### src/rtl/flash_cmd_pkg.sv
// rtl/flash_cmd_pkg.sv - flash command bytes, status bits, error codes and FSM encoding
//
// Purpose: shared constants for the flash record store and its bus master.
// Ports:   none (package).
package flash_cmd_pkg;

   // Intel-style command bytes
   localparam logic [7:0] CMD_READ_ARRAY = 8'hFF;
   localparam logic [7:0] CMD_ERASE      = 8'h20;
   localparam logic [7:0] CMD_CONFIRM    = 8'hD0;
   localparam logic [7:0] CMD_PROGRAM    = 8'h40;
   localparam logic [7:0] CMD_CLR_SR     = 8'h50;

   // Status register bit positions
   localparam int SR_READY     = 7;
   localparam int SR_ERASE_ERR = 5;
   localparam int SR_PROG_ERR  = 4;
   localparam int SR_VPP_ERR   = 3;

   // err_code values
   localparam logic [1:0] ERR_NONE    = 2'd0;
   localparam logic [1:0] ERR_ERASE   = 2'd1;
   localparam logic [1:0] ERR_PROG    = 2'd2;
   localparam logic [1:0] ERR_TIMEOUT = 2'd3;

   // Sequencer states
   localparam logic [3:0] ST_IDLE        = 4'd0;
   localparam logic [3:0] ST_ERASE_SETUP = 4'd1;
   localparam logic [3:0] ST_ERASE_CONF  = 4'd2;
   localparam logic [3:0] ST_ERASE_POLL  = 4'd3;
   localparam logic [3:0] ST_PROG_SETUP  = 4'd4;
   localparam logic [3:0] ST_PROG_DATA   = 4'd5;
   localparam logic [3:0] ST_PROG_POLL   = 4'd6;
   localparam logic [3:0] ST_READ_ARRAY  = 4'd7;
   localparam logic [3:0] ST_LOAD_READ   = 4'd8;
   localparam logic [3:0] ST_CLR_STATUS  = 4'd9;
   localparam logic [3:0] ST_FINISH      = 4'd10;

   // A status byte reports "done" once the ready bit is set
   function automatic logic sr_ready(input logic [7:0] sr);
      return sr[SR_READY];
   endfunction

endpackage

### src/rtl/flash_bus_master.sv
// rtl/flash_bus_master.sv - turns single op requests into one fb_start pulse with held address/data
//
// Purpose: issues one bridge access per accepted op_req, holds fb_addr/fb_wdata/fb_dir
//          from the fb_start cycle until fb_done, and reports completion.
// Ports:
//   CLK_50MHZ, RST          clock, synchronous active-high reset
//   op_req                  request one access (accepted only when none outstanding)
//   op_dir/op_addr/op_wdata access direction (1 = read), address, write byte
//   op_done                 completion of the outstanding access (fb_done qualified)
//   op_rdata                read byte, valid with op_done
//   fb_addr/fb_wdata/fb_dir bridge request fields
//   fb_start                1-cycle start pulse
//   fb_rdata/fb_done        bridge response
module flash_bus_master
   import flash_cmd_pkg::*;
#(
   parameter logic [7:0] RESET_ADDR = 8'h00
) (
   input  logic       CLK_50MHZ,
   input  logic       RST,
   input  logic       op_req,
   input  logic       op_dir,
   input  logic [7:0] op_addr,
   input  logic [7:0] op_wdata,
   output logic       op_done,
   output logic [7:0] op_rdata,
   output logic [7:0] fb_addr,
   output logic [7:0] fb_wdata,
   output logic       fb_dir,
   output logic       fb_start,
   input  logic [7:0] fb_rdata,
   input  logic       fb_done
);

   logic pending;

   // fb_done only counts when an access is actually open
   assign op_done  = pending && fb_done;
   assign op_rdata = fb_rdata;

   always_ff @(posedge CLK_50MHZ) begin
      if (RST) begin
         pending  <= 1'b0;
         fb_start <= 1'b0;
         fb_dir   <= 1'b1;
         fb_addr  <= RESET_ADDR;
         fb_wdata <= CMD_READ_ARRAY;
      end else begin
         fb_start <= 1'b0;
         if (op_req && !pending) begin
            pending  <= 1'b1;
            fb_start <= 1'b1;
            fb_dir   <= op_dir;
            fb_addr  <= op_addr;
            fb_wdata <= op_wdata;
         end else if (op_done) begin
            pending <= 1'b0;
         end
      end
   end

endmodule

### src/rtl/flash_record_store.sv
// rtl/flash_record_store.sv - saves/loads a scoreboard record to/from NOR flash over the 8-bit bridge
//
// Purpose: save = block erase + byte program of REC_LEN bytes with status polling, then read-array;
//          load = read-array then REC_LEN byte reads written back to the record.
// Ports:
//   CLK_50MHZ, RST             clock, synchronous active-high reset
//   save_req, load_req         1-cycle request pulses (save wins; ignored while busy)
//   busy, done, err, err_code  operation status; err/err_code valid with done
//   rec_idx, rec_rdata         record byte index and its current value
//   rec_we, rec_wdata          record write strobe and byte during load
//   fb_addr, fb_wdata, fb_dir, fb_start, fb_rdata, fb_done  flash bridge handshake
module flash_record_store
   import flash_cmd_pkg::*;
#(
   parameter int          REC_LEN   = 4,
   parameter logic [7:0]  BASE_ADDR = 8'h00,
   parameter logic [15:0] POLL_MAX  = 16'd60000
) (
   input  logic       CLK_50MHZ,
   input  logic       RST,
   input  logic       save_req,
   input  logic       load_req,
   output logic       busy,
   output logic       done,
   output logic       err,
   output logic [1:0] err_code,
   output logic [7:0] rec_idx,
   input  logic [7:0] rec_rdata,
   output logic       rec_we,
   output logic [7:0] rec_wdata,
   output logic [7:0] fb_addr,
   output logic [7:0] fb_wdata,
   input  logic [7:0] fb_rdata,
   output logic       fb_dir,
   output logic       fb_start,
   input  logic       fb_done
);

   localparam logic [7:0]  LAST_IDX   = 8'(REC_LEN - 1);
   localparam logic [16:0] POLL_LIMIT = {1'b0, POLL_MAX};

   logic [3:0]  state;
   logic        issued;     // the current state's access has been handed to the bus master
   logic        mode_load;
   logic [7:0]  idx;
   logic [15:0] poll_cnt;
   logic        err_flag;
   logic [16:0] poll_next;

   logic        op_req;
   logic        op_dir;
   logic [7:0]  op_addr;
   logic [7:0]  op_wdata;
   logic        op_done;
   logic [7:0]  op_rdata;
   logic [7:0]  byte_addr;

   // 8-bit wrap of the record address is intentional
   assign byte_addr = BASE_ADDR + idx;
   assign poll_next = {1'b0, poll_cnt} + 17'd1;

   assign busy      = (state != ST_IDLE);
   assign done      = (state == ST_FINISH);
   assign err       = err_flag;
   assign rec_idx   = idx;
   assign rec_we    = op_done && (state == ST_LOAD_READ);
   assign rec_wdata = rec_we ? op_rdata : 8'h00;

   // Every state except IDLE/FINISH performs exactly one access per visit (polls re-arm 'issued')
   always_comb begin
      op_req   = 1'b0;
      op_dir   = 1'b1;
      op_addr  = BASE_ADDR;
      op_wdata = CMD_READ_ARRAY;
      case (state)
         ST_ERASE_SETUP: begin op_req = !issued; op_dir = 1'b0; op_wdata = CMD_ERASE;   end
         ST_ERASE_CONF:  begin op_req = !issued; op_dir = 1'b0; op_wdata = CMD_CONFIRM; end
         ST_ERASE_POLL:  begin op_req = !issued; end
         ST_PROG_SETUP:  begin op_req = !issued; op_dir = 1'b0; op_addr = byte_addr; op_wdata = CMD_PROGRAM; end
         ST_PROG_DATA:   begin op_req = !issued; op_dir = 1'b0; op_addr = byte_addr; op_wdata = rec_rdata;   end
         ST_PROG_POLL:   begin op_req = !issued; op_addr = byte_addr; end
         ST_READ_ARRAY:  begin op_req = !issued; op_dir = 1'b0; op_wdata = CMD_READ_ARRAY; end
         ST_LOAD_READ:   begin op_req = !issued; op_addr = byte_addr; end
         ST_CLR_STATUS:  begin op_req = !issued; op_dir = 1'b0; op_wdata = CMD_CLR_SR; end
         default:        begin op_req = 1'b0; end
      endcase
   end

   always_ff @(posedge CLK_50MHZ) begin
      if (RST) begin
         state     <= ST_IDLE;
         issued    <= 1'b0;
         mode_load <= 1'b0;
         idx       <= 8'h00;
         poll_cnt  <= 16'h0000;
         err_flag  <= 1'b0;
         err_code  <= ERR_NONE;
      end else begin
         if (op_req) issued <= 1'b1;
         case (state)
            ST_IDLE: begin
               issued   <= 1'b0;
               idx      <= 8'h00;
               poll_cnt <= 16'h0000;
               if (save_req) begin
                  mode_load <= 1'b0;
                  err_flag  <= 1'b0;
                  err_code  <= ERR_NONE;
                  state     <= ST_ERASE_SETUP;
               end else if (load_req) begin
                  mode_load <= 1'b1;
                  err_flag  <= 1'b0;
                  err_code  <= ERR_NONE;
                  state     <= ST_READ_ARRAY;
               end
            end
            ST_FINISH: state <= ST_IDLE;
            default: begin
               if (op_done) begin
                  issued <= 1'b0;
                  case (state)
                     ST_ERASE_SETUP: state <= ST_ERASE_CONF;
                     ST_ERASE_CONF: begin
                        poll_cnt <= 16'h0000;
                        state    <= ST_ERASE_POLL;
                     end
                     ST_ERASE_POLL: begin
                        if (sr_ready(op_rdata)) begin
                           if (op_rdata[SR_ERASE_ERR]) begin
                              err_flag <= 1'b1;
                              err_code <= ERR_ERASE;
                              state    <= ST_CLR_STATUS;
                           end else begin
                              idx   <= 8'h00;
                              state <= ST_PROG_SETUP;
                           end
                        end else if (poll_next >= POLL_LIMIT) begin
                           err_flag <= 1'b1;
                           err_code <= ERR_TIMEOUT;
                           state    <= ST_CLR_STATUS;
                        end else begin
                           poll_cnt <= poll_next[15:0];
                        end
                     end
                     ST_PROG_SETUP: state <= ST_PROG_DATA;
                     ST_PROG_DATA: begin
                        poll_cnt <= 16'h0000;
                        state    <= ST_PROG_POLL;
                     end
                     ST_PROG_POLL: begin
                        if (sr_ready(op_rdata)) begin
                           if (op_rdata[SR_PROG_ERR] || op_rdata[SR_VPP_ERR]) begin
                              err_flag <= 1'b1;
                              err_code <= ERR_PROG;
                              state    <= ST_CLR_STATUS;
                           end else if (idx == LAST_IDX) begin
                              state <= ST_READ_ARRAY;
                           end else begin
                              idx   <= idx + 8'd1;
                              state <= ST_PROG_SETUP;
                           end
                        end else if (poll_next >= POLL_LIMIT) begin
                           err_flag <= 1'b1;
                           err_code <= ERR_TIMEOUT;
                           state    <= ST_CLR_STATUS;
                        end else begin
                           poll_cnt <= poll_next[15:0];
                        end
                     end
                     ST_CLR_STATUS: state <= ST_READ_ARRAY;
                     ST_READ_ARRAY: begin
                        idx   <= 8'h00;
                        state <= (mode_load && !err_flag) ? ST_LOAD_READ : ST_FINISH;
                     end
                     ST_LOAD_READ: begin
                        if (idx == LAST_IDX) state <= ST_FINISH;
                        else                 idx   <= idx + 8'd1;
                     end
                     default: state <= ST_IDLE;
                  endcase
               end
            end
         endcase
      end
   end

   flash_bus_master #(
      .RESET_ADDR (BASE_ADDR)
   ) u_bus (
      .CLK_50MHZ (CLK_50MHZ),
      .RST       (RST),
      .op_req    (op_req),
      .op_dir    (op_dir),
      .op_addr   (op_addr),
      .op_wdata  (op_wdata),
      .op_done   (op_done),
      .op_rdata  (op_rdata),
      .fb_addr   (fb_addr),
      .fb_wdata  (fb_wdata),
      .fb_dir    (fb_dir),
      .fb_start  (fb_start),
      .fb_rdata  (fb_rdata),
      .fb_done   (fb_done)
   );

endmodule

### config.mk
export PLATFORM = ihp-sg13g2
export DESIGN_NAME = flash_record_store
export DESIGN_NICKNAME = d
export VERILOG_FILES = /design/src/rtl/flash_cmd_pkg.sv /design/src/rtl/flash_bus_master.sv /design/src/rtl/flash_record_store.sv
export SDC_FILE = /design/constraint.sdc
export NUM_CORES = 1
export LEC_CHECK = 0
export ABC_AREA = 1
export BUFFER_PORTS_ARGS = -buffer_cell sg13g2_buf_2
export CORE_MARGIN = 30
export CORE_UTILIZATION = 60
export DETAILED_ROUTE_END_ITERATION = 16
export PLACE_DENSITY = 0.85
export SLEW_MARGIN = 10
export SYNTH_ARGS = -nofsm -noshare
export SYNTH_HDL_FRONTEND = slang
export SYNTH_HIERARCHICAL = 1
export SYNTH_SLANG_ARGS = --single-unit
### constraint.sdc
create_clock -name CLK_50MHZ -period 4.5 [get_ports CLK_50MHZ]
set_clock_uncertainty 0.15 [all_clocks]
set_input_delay 0.9 -clock CLK_50MHZ [delete_from_list [all_inputs] [get_ports CLK_50MHZ]]
set_output_delay 0.9 -clock CLK_50MHZ [all_outputs]
set_load 0.1 [all_outputs]
==> impl_metrics.csv, run 1 <==
group,metric,value,unit
finish,syn_to_final_growth,15.90,%
worst_setup_path,cp.required,3.45,ns
placed_design,gp_congestion,0.5120,
timing,tightest_slew,0.3906,ns
synthesis,synth-seq-area-share,42.43,%
worst_setup_path,start_kind,"input pin",
timing,fin_setup_tns,0,ns
worst_setup_path,crit_path_end_kind,"primary output",
route,viasPerCell,5.342,
power,power_per_cell_area,306.1,nW/um^2
flow_run,cap_violations,0,
route,wl_per_cell,20.20,um
timing,slew_violations,0,
route,dr.first_iter.drc_count,176,
finish,stdcell_count,579,
worst_setup_path,startpoint,"fb_done",
synthesis,synth-simple-area-share,37.69,%
power,peakVddDrop,8298,uV
timing,final_hold_viol_count,0,
clock_tree,clock_latency,0.23,ns
floorplanning,dieHeight,160.0,um
clock_tree,htree_levels,3,
power,pwr-share-comb,51.2,%
finish,diodes,0,
synthesis,synth_compound_area_share,7.856,%
synthesis,synth.area.mux_share,0,%
worst_setup_path,critical_path.max_fanout,8,
floorplanning,core,9765,um^2
route,ant_nets,0,
power,clkPwrFrac,8.3,%
worst_setup_path,crit_arrival,1.68,ns
route,vias,3093,
finish,final_util,71.26,%
worst_setup_path,reg2reg_to,"poll_cnt[4]",
floorplanning,row_count,26,
timing,min_period,2.728,ns
clock_tree,ctsResizeCount,0,
synthesis,synth_comb_area_leader,"simple AND/OR/NAND/NOR gates",
global_routing,gr-usage-all-layers,6.197,%
finish,final_nets,598,
timing,slew_headroom,84.42,%
synthesis,synth_xor_area_share,1.209,%
power,power,2.130,mW
placed_design,place_inst,566,
global_routing,grt_pass1_vias,3072,
power,p_sw,0.9656,mW
synthesis,synth_area,6004,um^2
route,first_pass_iters,4,
finish,drive_gt1_share,19.17,%
floorplanning,start_util,61.48,%
clock_tree,postCtsSetupBuffers,0,
worst_setup_path,path_class,"in -> out",
worst_setup_path,slowest_delay,0.24,ns
timing,final-setup-viol-count,0,
floorplanning,die_x,160.0,um
power,p_sw_share,45.33,%
worst_setup_path,rrSetupSlack,1.98,ns
clock_tree,numCtsBuffers,9,
timing,max_freq,366.5,MHz
worst_setup_path,crit_end,"rec_wdata[2]",
power,internal-power,1.164,mW
timing,drv_fanout,0,
clock_tree,tritoncts,"built",
worst_setup_path,slowest_stage,"buf_2",
global_routing,antenna_found_initial,0,
worst_hold_path,hold_class,"reg -> reg",
worst_setup_path,timing.rr.start,"poll_cnt[1]",
worst_setup_path,crit_chain,"buf_2 -> nand2_1 -> inv_1 -> inv_1 -> nor2_1 -> inv_1 -> nor2b_1 -> buf_2",
clock_tree,clock_path_buffers,2,
synthesis,synthCells,461,
worst_setup_path,worstRegToRegCells,16,
outcome,status,"complete, no violations",
worst_setup_path,cp_common_cell,"inv_1",
route,remaining_drc_errors,0,
synthesis,ys_types,29,
clock_tree,cts.sinks,52,
clock_tree,cts_hold_buf,0,
worst_setup_path,crit_family,"buffers and inverters",
timing,finalCritPeriodShare,60.63,%
synthesis,yosysWarnings,4,
clock_tree,root_buffer,"buf_4",
placed_design,dpl.hpwl,9507,um
floorplanning,die_area,25610,um^2
power,seqPwrFrac,40.5,%
finish,fill_cells,514,
worst_setup_path,cp_num_buf_inv,5,
synthesis,synth.avg_cell_area,13.02,um^2
global_routing,grt_max_degree,9,
floorplanning,nWellTaps,0,
power,leakage,199.8,nW
synthesis,ys_seq_elements,52,
route,routed_wirelength,11700,um
timing,rsz0062_at_grt,"no",
placed_design,portBuffers,60,
global_routing,grt_overflow,0,
global_routing,grt_first_pass_wirelength,18580,um
worst_setup_path,worst-path-stages,8,
clock_tree,clk_pin_slew,0.05,ns
floorplanning,ios,61,
## worst reg2reg max path: stages, from the launching register on
cell      delay [ns]
dfrbpq_1        0.25
nand3_1         0.18
nor3_2          0.16
nand4_1         0.22
nor3_2          0.19
xnor2_1         0.14
nand2_1         0.08
nand2_1         0.05
nand2_2         0.06
nand2_2         0.04
nand3_1         0.14
nand2_2         0.13
nand2_2         0.17
inv_4           0.08
buf_1           0.22
nor2_1          0.08
nor2_1          0.07
## per-layer routing
layer	routed length (um)	track usage, %
Metal2	6774	17.07
Metal3	4541	8.633
Metal4	355	0.05209
Metal5	24	0
## registers in the layout (all words and copies together) (netlist names)
name            flops
state               4
mode_load           1
err_code            2
err                 1
u_bus/fb_wdata      8
rec_idx             8
poll_cnt           16
u_bus/fb_addr       8
u_bus/pending       1
u_bus/fb_dir        1
u_bus/fb_start      1
issued              1
## worst min path at each step
stage | start | end | slack [ns] | cells past startpoint
final | mode_load | mode_load | 0.14 | 2
after global routing | mode_load | mode_load | 0.16 | 2
after CTS | mode_load | mode_load | 0.14 | 2
after detailed placement | mode_load | mode_load | 0.13 | 2
after global placement | mode_load | mode_load | 0.13 | 2
after floorplan | mode_load | mode_load | 0.11 | 2
## cell usage after synthesis
cell | number | share of area [%]
xnor2_1 | 5 | 1.2
nand2_1 | 65 | 7.9
buf_16 | 1 | 0.76
nor3_2 | 5 | 1.4
nand3b_1 | 2 | 0.42
tiehi | 2 | 0.24
inv_2 | 6 | 0.73
o21ai_1 | 20 | 3.0
nor3_1 | 14 | 2.1
nand3_1 | 40 | 6.0
and3_1 | 1 | 0.21
nand2b_1 | 11 | 1.7
dfrbpq_1 | 52 | 42
buf_1 | 10 | 1.2
nand4_1 | 5 | 0.91
nor2b_1 | 22 | 3.3
nand2_2 | 22 | 4.0
buf_2 | 4 | 0.60
a221oi_1 | 6 | 1.5
nor4_1 | 6 | 1.1
buf_8 | 1 | 0.39
nor2_2 | 6 | 1.1
inv_4 | 2 | 0.36
nor2_1 | 63 | 7.6
inv_8 | 1 | 0.30
inv_1 | 66 | 6.0
buf_4 | 1 | 0.24
a21oi_1 | 20 | 3.0
a22oi_1 | 2 | 0.36
## cells in the final DEF, fill, tap and decap left out, drive strengths merged
cell	instances
a21oi	20
a221oi	6
a22oi	2
and3	1
buf	81
dfrbpq	52
inv	79
nand2	87
nand2b	11
nand3	40
nand3b	2
nand4	5
nor2	69
nor2b	22
nor3	19
nor4	6
o21ai	20
tiehi	52
xnor2	5
## cell type report
cell class	count	area [um^2]	share of cell area, %
Timing Repair Buffer	72	631.4	9.074
Inverter	75	442.7	6.362
Sequential cell	52	2547	36.61
Clock buffer	9	130.6	1.877
Tie cell	52	377.4	5.424
Multi-Input combinational cell	315	2807	40.34
Clock inverter	4	21.77	0.3129
## power by group through the flow
stage	logic, mW	registers (mW)	clock network (mW)
final	1.09	0.863	0.176
after floorplan	0.622	1.16	0
after global placement	1.07	0.869	0
after CTS	1.10	0.864	0.184
after global routing	1.19	0.873	0.199
after detailed placement	1.09	0.873	0
## through the flow
stage / hold slack (ns) / cell area, um^2 / setup slack, ns
finish: 0.1386 / 6958 / 1.772
CTS: 0.1450 / 6958 / 1.758
global placement: 0.1257 / 6806 / 1.805
detailed placement: 0.1283 / 6806 / 1.762
global route: 0.1601 / 6958 / 1.684
floorplan: 0.1122 / 6367 / 0.7810
## cells by family after synthesis
group	count (synthesis)
AND/OR/NAND/NOR	262
buffers and inverters	92
flip-flops	52
AO/OA/AOI/OAI	48
XOR/XNOR	5
other	2
Power figures use the tool's default switching activity.
==> run 2, diff against run 1 <==
Settings changed: ABC_AREA 1 to 0, CORE_UTILIZATION 60 to 58, PLACE_DENSITY 0.85 to 0.82.
Clock period 4.5 ns to 2.8 ns, I/O delays scaled along.
==> impl_metrics.csv, run 2 <==
group,metric,value,unit
synthesis,synthCells,461,
worst_setup_path,slowest_delay,0.21,ns
floorplanning,die_x,167,um
clock_tree,cts_hold_buf,0,
synthesis,synth-seq-area-share,38.36,%
synthesis,synth_top_area_cell,"dfrbpq_1",
power,leakage,264.5,nW
placed_design,post_dp_cell_area,7366,um^2
synthesis,synth.area.top_cells,"dfrbpq_1, a21oi_1, nor2b_1",
power,seqPwrFrac,42.1,%
synthesis,yosysWarnings,4,
timing,drv_fanout,0,
floorplanning,core,11280,um^2
synthesis,synth_area,6641,um^2
finish,regArea,2547,um^2
finish,final_util,66.67,%
worst_setup_path,crit_path_end_kind,"primary output",
timing,rsz0062_at_grt,"no",
clock_tree,cts.sinks,52,
placed_design,dpl.hpwl,10950,um
timing,fin_setup_tns,0,ns
timing,fin_hold_ws,0.1427,ns
global_routing,grt_pass1_vias,3391,
power,clkPwrFrac,10.7,%
flow_run,cap_violations,0,
outcome,status,"complete, no violations",
global_routing,gr-usage-all-layers,6.582,%
synthesis,synth_comb_area_leader,"simple AND/OR/NAND/NOR gates",
clock_tree,clock_latency,0.24,ns
clock_tree,clock_path_buffers,2,
finish,fill_cells,584,
route,ant_nets,0,
timing,finalCritPeriodShare,80.69,%
route,routed_wirelength,13870,um
worst_setup_path,cp.required,2.09,ns
clock_tree,tritoncts,"built",
worst_setup_path,crit_arrival,1.55,ns
clock_tree,numCtsBuffers,9,
floorplanning,row_count,28,
clock_tree,postCtsSetupBuffers,0,
power,power,2.767,mW
clock_tree,root_buffer,"buf_4",
clock_tree,ctsResizeCount,0,
finish,final_area,7519,um^2
route,wl_per_cell,23.91,um
global_routing,grt_overflow,0,
power,p_sw,1.101,mW
finish,final_nets,599,
timing,final_hold_viol_count,0,
synthesis,synth.area.mux_share,4.836,%
route,vias,3531,
floorplanning,nWellTaps,0,
worst_setup_path,critical_path.max_fanout,8,
synthesis,ys_seq_elements,52,
worst_hold_path,hold_class,"reg -> reg",
worst_setup_path,path_class,"in -> out",
placed_design,gp_congestion,0.5302,
synthesis,synthMostInstantiatedCell,"dfrbpq_1",
worst_setup_path,slowest_stage,"buf_2",
finish,largest_register_ffs,16,
synthesis,synth_compound_area_share,14.01,%
synthesis,synth_xor_area_share,1.312,%
timing,final-setup-viol-count,0,
timing,min_period,2.259,ns
finish,multi_input_area,3605,um^2
worst_setup_path,start_kind,"input pin",
finish,final_cell_mix,"buf_2, dfrbpq_1, tiehi, nor2_1, a21oi_1",
synthesis,yosysTopAreaCellShare,38.36,%
route,first_pass_iters,4,
timing,slew_headroom,85.22,%
finish,diodes,0,
placed_design,portBuffers,60,
route,remaining_drc_errors,0,
finish,drive_gt1_share,14.83,%
timing,tightest_slew,0.3706,ns
clock_tree,clk_pin_slew,0.06,ns
finish,top_register,"poll_cnt",
power,internal-power,1.666,mW
global_routing,grt_max_degree,9,
power,peakVddDrop,2710,uV
synthesis,ys_types,37,
floorplanning,ios,61,
floorplanning,dieHeight,167,um
floorplanning,die_area,27890,um^2
finish,syn_to_final_growth,13.22,%
power,p_sw_share,39.79,%
route,viasPerCell,6.088,
timing,slew_violations,0,
global_routing,grt_first_pass_wirelength,21690,um
power,power_per_cell_area,368.1,nW/um^2
power,pwr-share-comb,47.3,%
synthesis,ys.flop_type,"dfrbpq_1",
synthesis,synth_common_cells,"dfrbpq_1, nor2_1, a21oi_1, nor2b_1, nand2_1",
clock_tree,htree_levels,3,
route,dr.first_iter.drc_count,241,
synthesis,synth.avg_cell_area,14.40,um^2
finish,final_common_cell,"buf_2",
global_routing,antenna_found_initial,0,
timing,max_freq,442.6,MHz
worst_setup_path,crit_chain,"buf_2 -> and2_1 -> inv_1 -> nor3_2 -> buf_1 -> and2_1 -> buf_2",
synthesis,synth-simple-area-share,34.02,%
floorplanning,start_util,58.88,%
==> run 2: changes by cell type after synthesis, sizes merged, moves of 15 or more <==
cell   previous run  this run
buf              17        35
or2               0        26
nand2            87        29
nand3            40        25
a21oi            20        40
mux2              0        17
nor2             69        43
and2              0        18
inv              75        12
==> run 2: cell type report <==
type	instances	area share, %
Clock buffer	9	1.737
Clock inverter	4	0.2896
Inverter	12	0.8687
Multi-Input combinational cell	360	47.95
Sequential cell	52	33.88
Tie cell	52	5.019
Timing Repair Buffer	91	10.26
==> run 2: worst max-delay path: cells and delay by family <==
kind	cells	cell delay [ns]
buffers and inverters	4	0.57
and+or+nand+nor	3	0.42
==> run 2: metal layers <==
metal | vias to the layer above | GRT usage [%] | routed length, um
Metal4 | 2 | 0.06350 | 590
Metal3 | 133 | 9.328 | 5667
Metal2 | 1576 | 17.94 | 7600
Metal5 | - | 0 | 6
Metal1 | 1820 | - | -
==> run 2: worst paths after layout <==
check,startpoint,to,slack [ns],cells after the start
setup / recovery,fb_done,rec_wdata[2],0.54,7
hold / removal,mode_load,mode_load,0.14,2
setup reg to reg,state[2],rec_idx[4],0.83,9
hold reg to reg,mode_load,mode_load,0.14,2
==> run 2: logic make-up (layout without fill, tap and decap cells) <==
group	count (synthesis)	count (layout)
flops	52	52
compound gates	92	92
mux	17	17
other cells	2	52
xor+xnor	6	6
buf+inv	47	116
simple gates	245	245
==> run 2: per-stage QoR <==
step,instances,setup slack [ns]
2_1_floorplan,511,0.2143
3_3_place_gp,567,0.5876
3_5_place_dp,567,0.5454
4_1_cts,580,0.5445
5_1_grt,580,0.4762
6_report,580,0.5407
==> run 2: power by group through the flow <==
stage	clock, mW	combinational (mW)	sequential, mW
after floorplan	0	0.919	1.38
after global placement	0	1.28	1.18
after detailed placement	0	1.30	1.18
after CTS	0.303	1.31	1.17
after global routing	0.327	1.41	1.17
final	0.295	1.31	1.16
==> run 3, diff against run 2 <==
Settings changed: ABC_AREA 0 to 1, CORE_UTILIZATION 58 to 57.
Clock period 2.8 ns to 2.1 ns, I/O delays scaled along.
==> impl_metrics.csv, run 3 (same netlist as run 1, synthesis figures left out) <==
group,metric,value,unit
outcome,status,"complete, no violations",
timing,slew_headroom,87.24,%
finish,fill_cells,527,
timing,fin_setup_tns,0,ns
route,first_pass_iters,4,
floorplanning,dieHeight,162.6,um
worst_setup_path,crit_family,"simple AND/OR/NAND/NOR gates",
power,leakage,231.5,nW
power,power_per_cell_area,663.6,nW/um^2
clock_tree,numCtsBuffers,9,
global_routing,grt_max_degree,9,
finish,regArea,2560,um^2
timing,tightest_slew,0.3199,ns
timing,rsz0062_at_grt,"yes",
route,vias,3282,
worst_setup_path,cp_num_buf_inv,2,
worst_setup_path,path_class,"reg -> reg",
finish,final_cell_mix,"inv_1, buf_2, nand2_1, tiehi, nor2_1",
route,detail_route.wirelength.metal2,7021,um
worst_setup_path,crit_chain,"nand3_1 -> nor3_2 -> nand4_1 -> nor3_2 -> xnor2_1 -> nand2_1 -> nand2_2 -> nand2_2 -> nand2_2 -> nand3_1 -> nand2_2 -> nand2_2 -> inv_4 -> buf_2 -> nand2_2 -> nand2_2",
global_routing,grt_first_pass_wirelength,19120,um
finish,final_common_cell,"inv_1",
timing,finalCritPeriodShare,96.61,%
global_routing,grt_pass1_vias,3058,
route,ant_nets,0,
finish,largest_register_ffs,16,
global_routing,gr-usage-all-layers,6.261,%
clock_tree,htree_levels,3,
finish,syn_to_final_growth,21.76,%
route,wl_per_cell,20.50,um
worst_setup_path,cp.required,2.07,ns
floorplanning,core,10430,um^2
floorplanning,ios,61,
timing,final-setup-viol-count,0,
global_routing,grt_overflow,0,
clock_tree,clk_pin_slew,0.05,ns
route,metal4_length,624,um
placed_design,place_inst,578,
placed_design,dpl.hpwl,9840,um
clock_tree,cts_hold_buf,0,
floorplanning,die_x,162.6,um
worst_setup_path,crit_path_end_kind,"register",
timing,final_hold_viol_count,0,
worst_setup_path,slowest_delay,0.22,ns
worst_setup_path,critical_path.max_fanout,5,
clock_tree,clock_path_buffers,2,
route,remaining_drc_errors,0,
route,viasPerCell,5.443,
timing,slew_violations,0,
floorplanning,start_util,57.54,%
timing,drv_fanout,0,
power,peakVddDrop,11070,uV
worst_setup_path,slowest_stage,"dfrbpq_2",
placed_design,portBuffers,60,
finish,final_nets,622,
clock_tree,cts.sinks,52,
placed_design,gp_congestion,0.4971,
worst_setup_path,cp_common_cell,"nand2_2",
clock_tree,root_buffer,"buf_4",
timing,min_period,2.029,ns
clock_tree,tritoncts,"built",
global_routing,antenna_found_initial,0,
timing,max_freq,492.9,MHz
route,routed_wirelength,12360,um
finish,drive_gt1_share,24.88,%
finish,stdcell_count,603,
route,wl_metal3,4710,um
worst_setup_path,start_kind,"register",
floorplanning,die_area,26450,um^2
finish,multi_input_area,2901,um^2
finish,top_register,"poll_cnt",
floorplanning,row_count,27,
route,dr.first_iter.drc_count,245,
clock_tree,clock_latency,0.23,ns
worst_hold_path,hold_class,"reg -> reg",
worst_setup_path,crit_arrival,2.00,ns
floorplanning,nWellTaps,0,
finish,diodes,0,
flow_run,cap_violations,0,
run 3: worst reg2reg max path: stages (launching register included):
cell and delay [ns]:
dfrbpq_2 0.22, nand3_1 0.15, nor3_2 0.15, nand4_1 0.16
nor3_2 0.20, xnor2_1 0.16, nand2_1 0.09, nand2_2 0.04
nand2_2 0.05, nand2_2 0.04, nand3_1 0.11, nand2_2 0.06
nand2_2 0.09, inv_4 0.06, buf_2 0.09, nand2_2 0.05
nand2_2 0.04
run 3: report_power, final:
group,internal (mW),switching (mW),total (mW)
clock,0.164,0.219,0.383
sequential,1.73,0.135,1.87
combinational,0.786,1.81,2.60
total,2.68,2.17,4.85
run 3: cell type report:
type	count	share of cell area, %
multi-input combinational	315	39.69
sequential	52	35.02
timing repair buffer	96	11.91
inverter	75	6.131
tie	52	5.163
clock buffer	9	1.787
clock inverter	4	0.2978
run 3: final timing paths:
kind               start     endpoint  slack, ns  depth (start not counted)
max          poll_cnt[1]  poll_cnt[3]       0.07                         16
min          poll_cnt[8]  poll_cnt[8]       0.15                          2
max reg2reg  poll_cnt[1]  poll_cnt[3]       0.07                         16
min reg2reg  poll_cnt[8]  poll_cnt[8]       0.15                          2
run 3: layer usage:
layer	vias up	part of all wire [%]	GRT usage [%]
Metal5	-	0.016	0
Metal2	1428	57	17.67
Metal3	120	38	8.425
Metal4	2	5.0	0.01711
Metal1	1732	-	-
run 3: repair_timing:
item	CTS	global route
setup buffers	0	12
gates resized for setup	0	29
endpoints found under the setup margin	0	30
run 3: stage by stage:
step | setup slack [ns] | util, % | instance area [um^2] | total power, mW | hold WS [ns]
3_3_place_gp | 0.1266 | 66.60 | 6949 | 4.241 | 0.1252
3_5_place_dp | 0.02022 | 66.60 | 6949 | 4.298 | 0.1394
2_1_floorplan | 0.04918 | - | 6405 | 3.817 | 0.1122
4_1_cts | 0.001349 | 68.06 | 7102 | 4.684 | 0.1534
6_report | 0.07120 | 70.06 | 7310 | 4.851 | 0.1515
5_1_grt | -0.06779 | 70.06 | 7310 | 5.146 | 0.1802
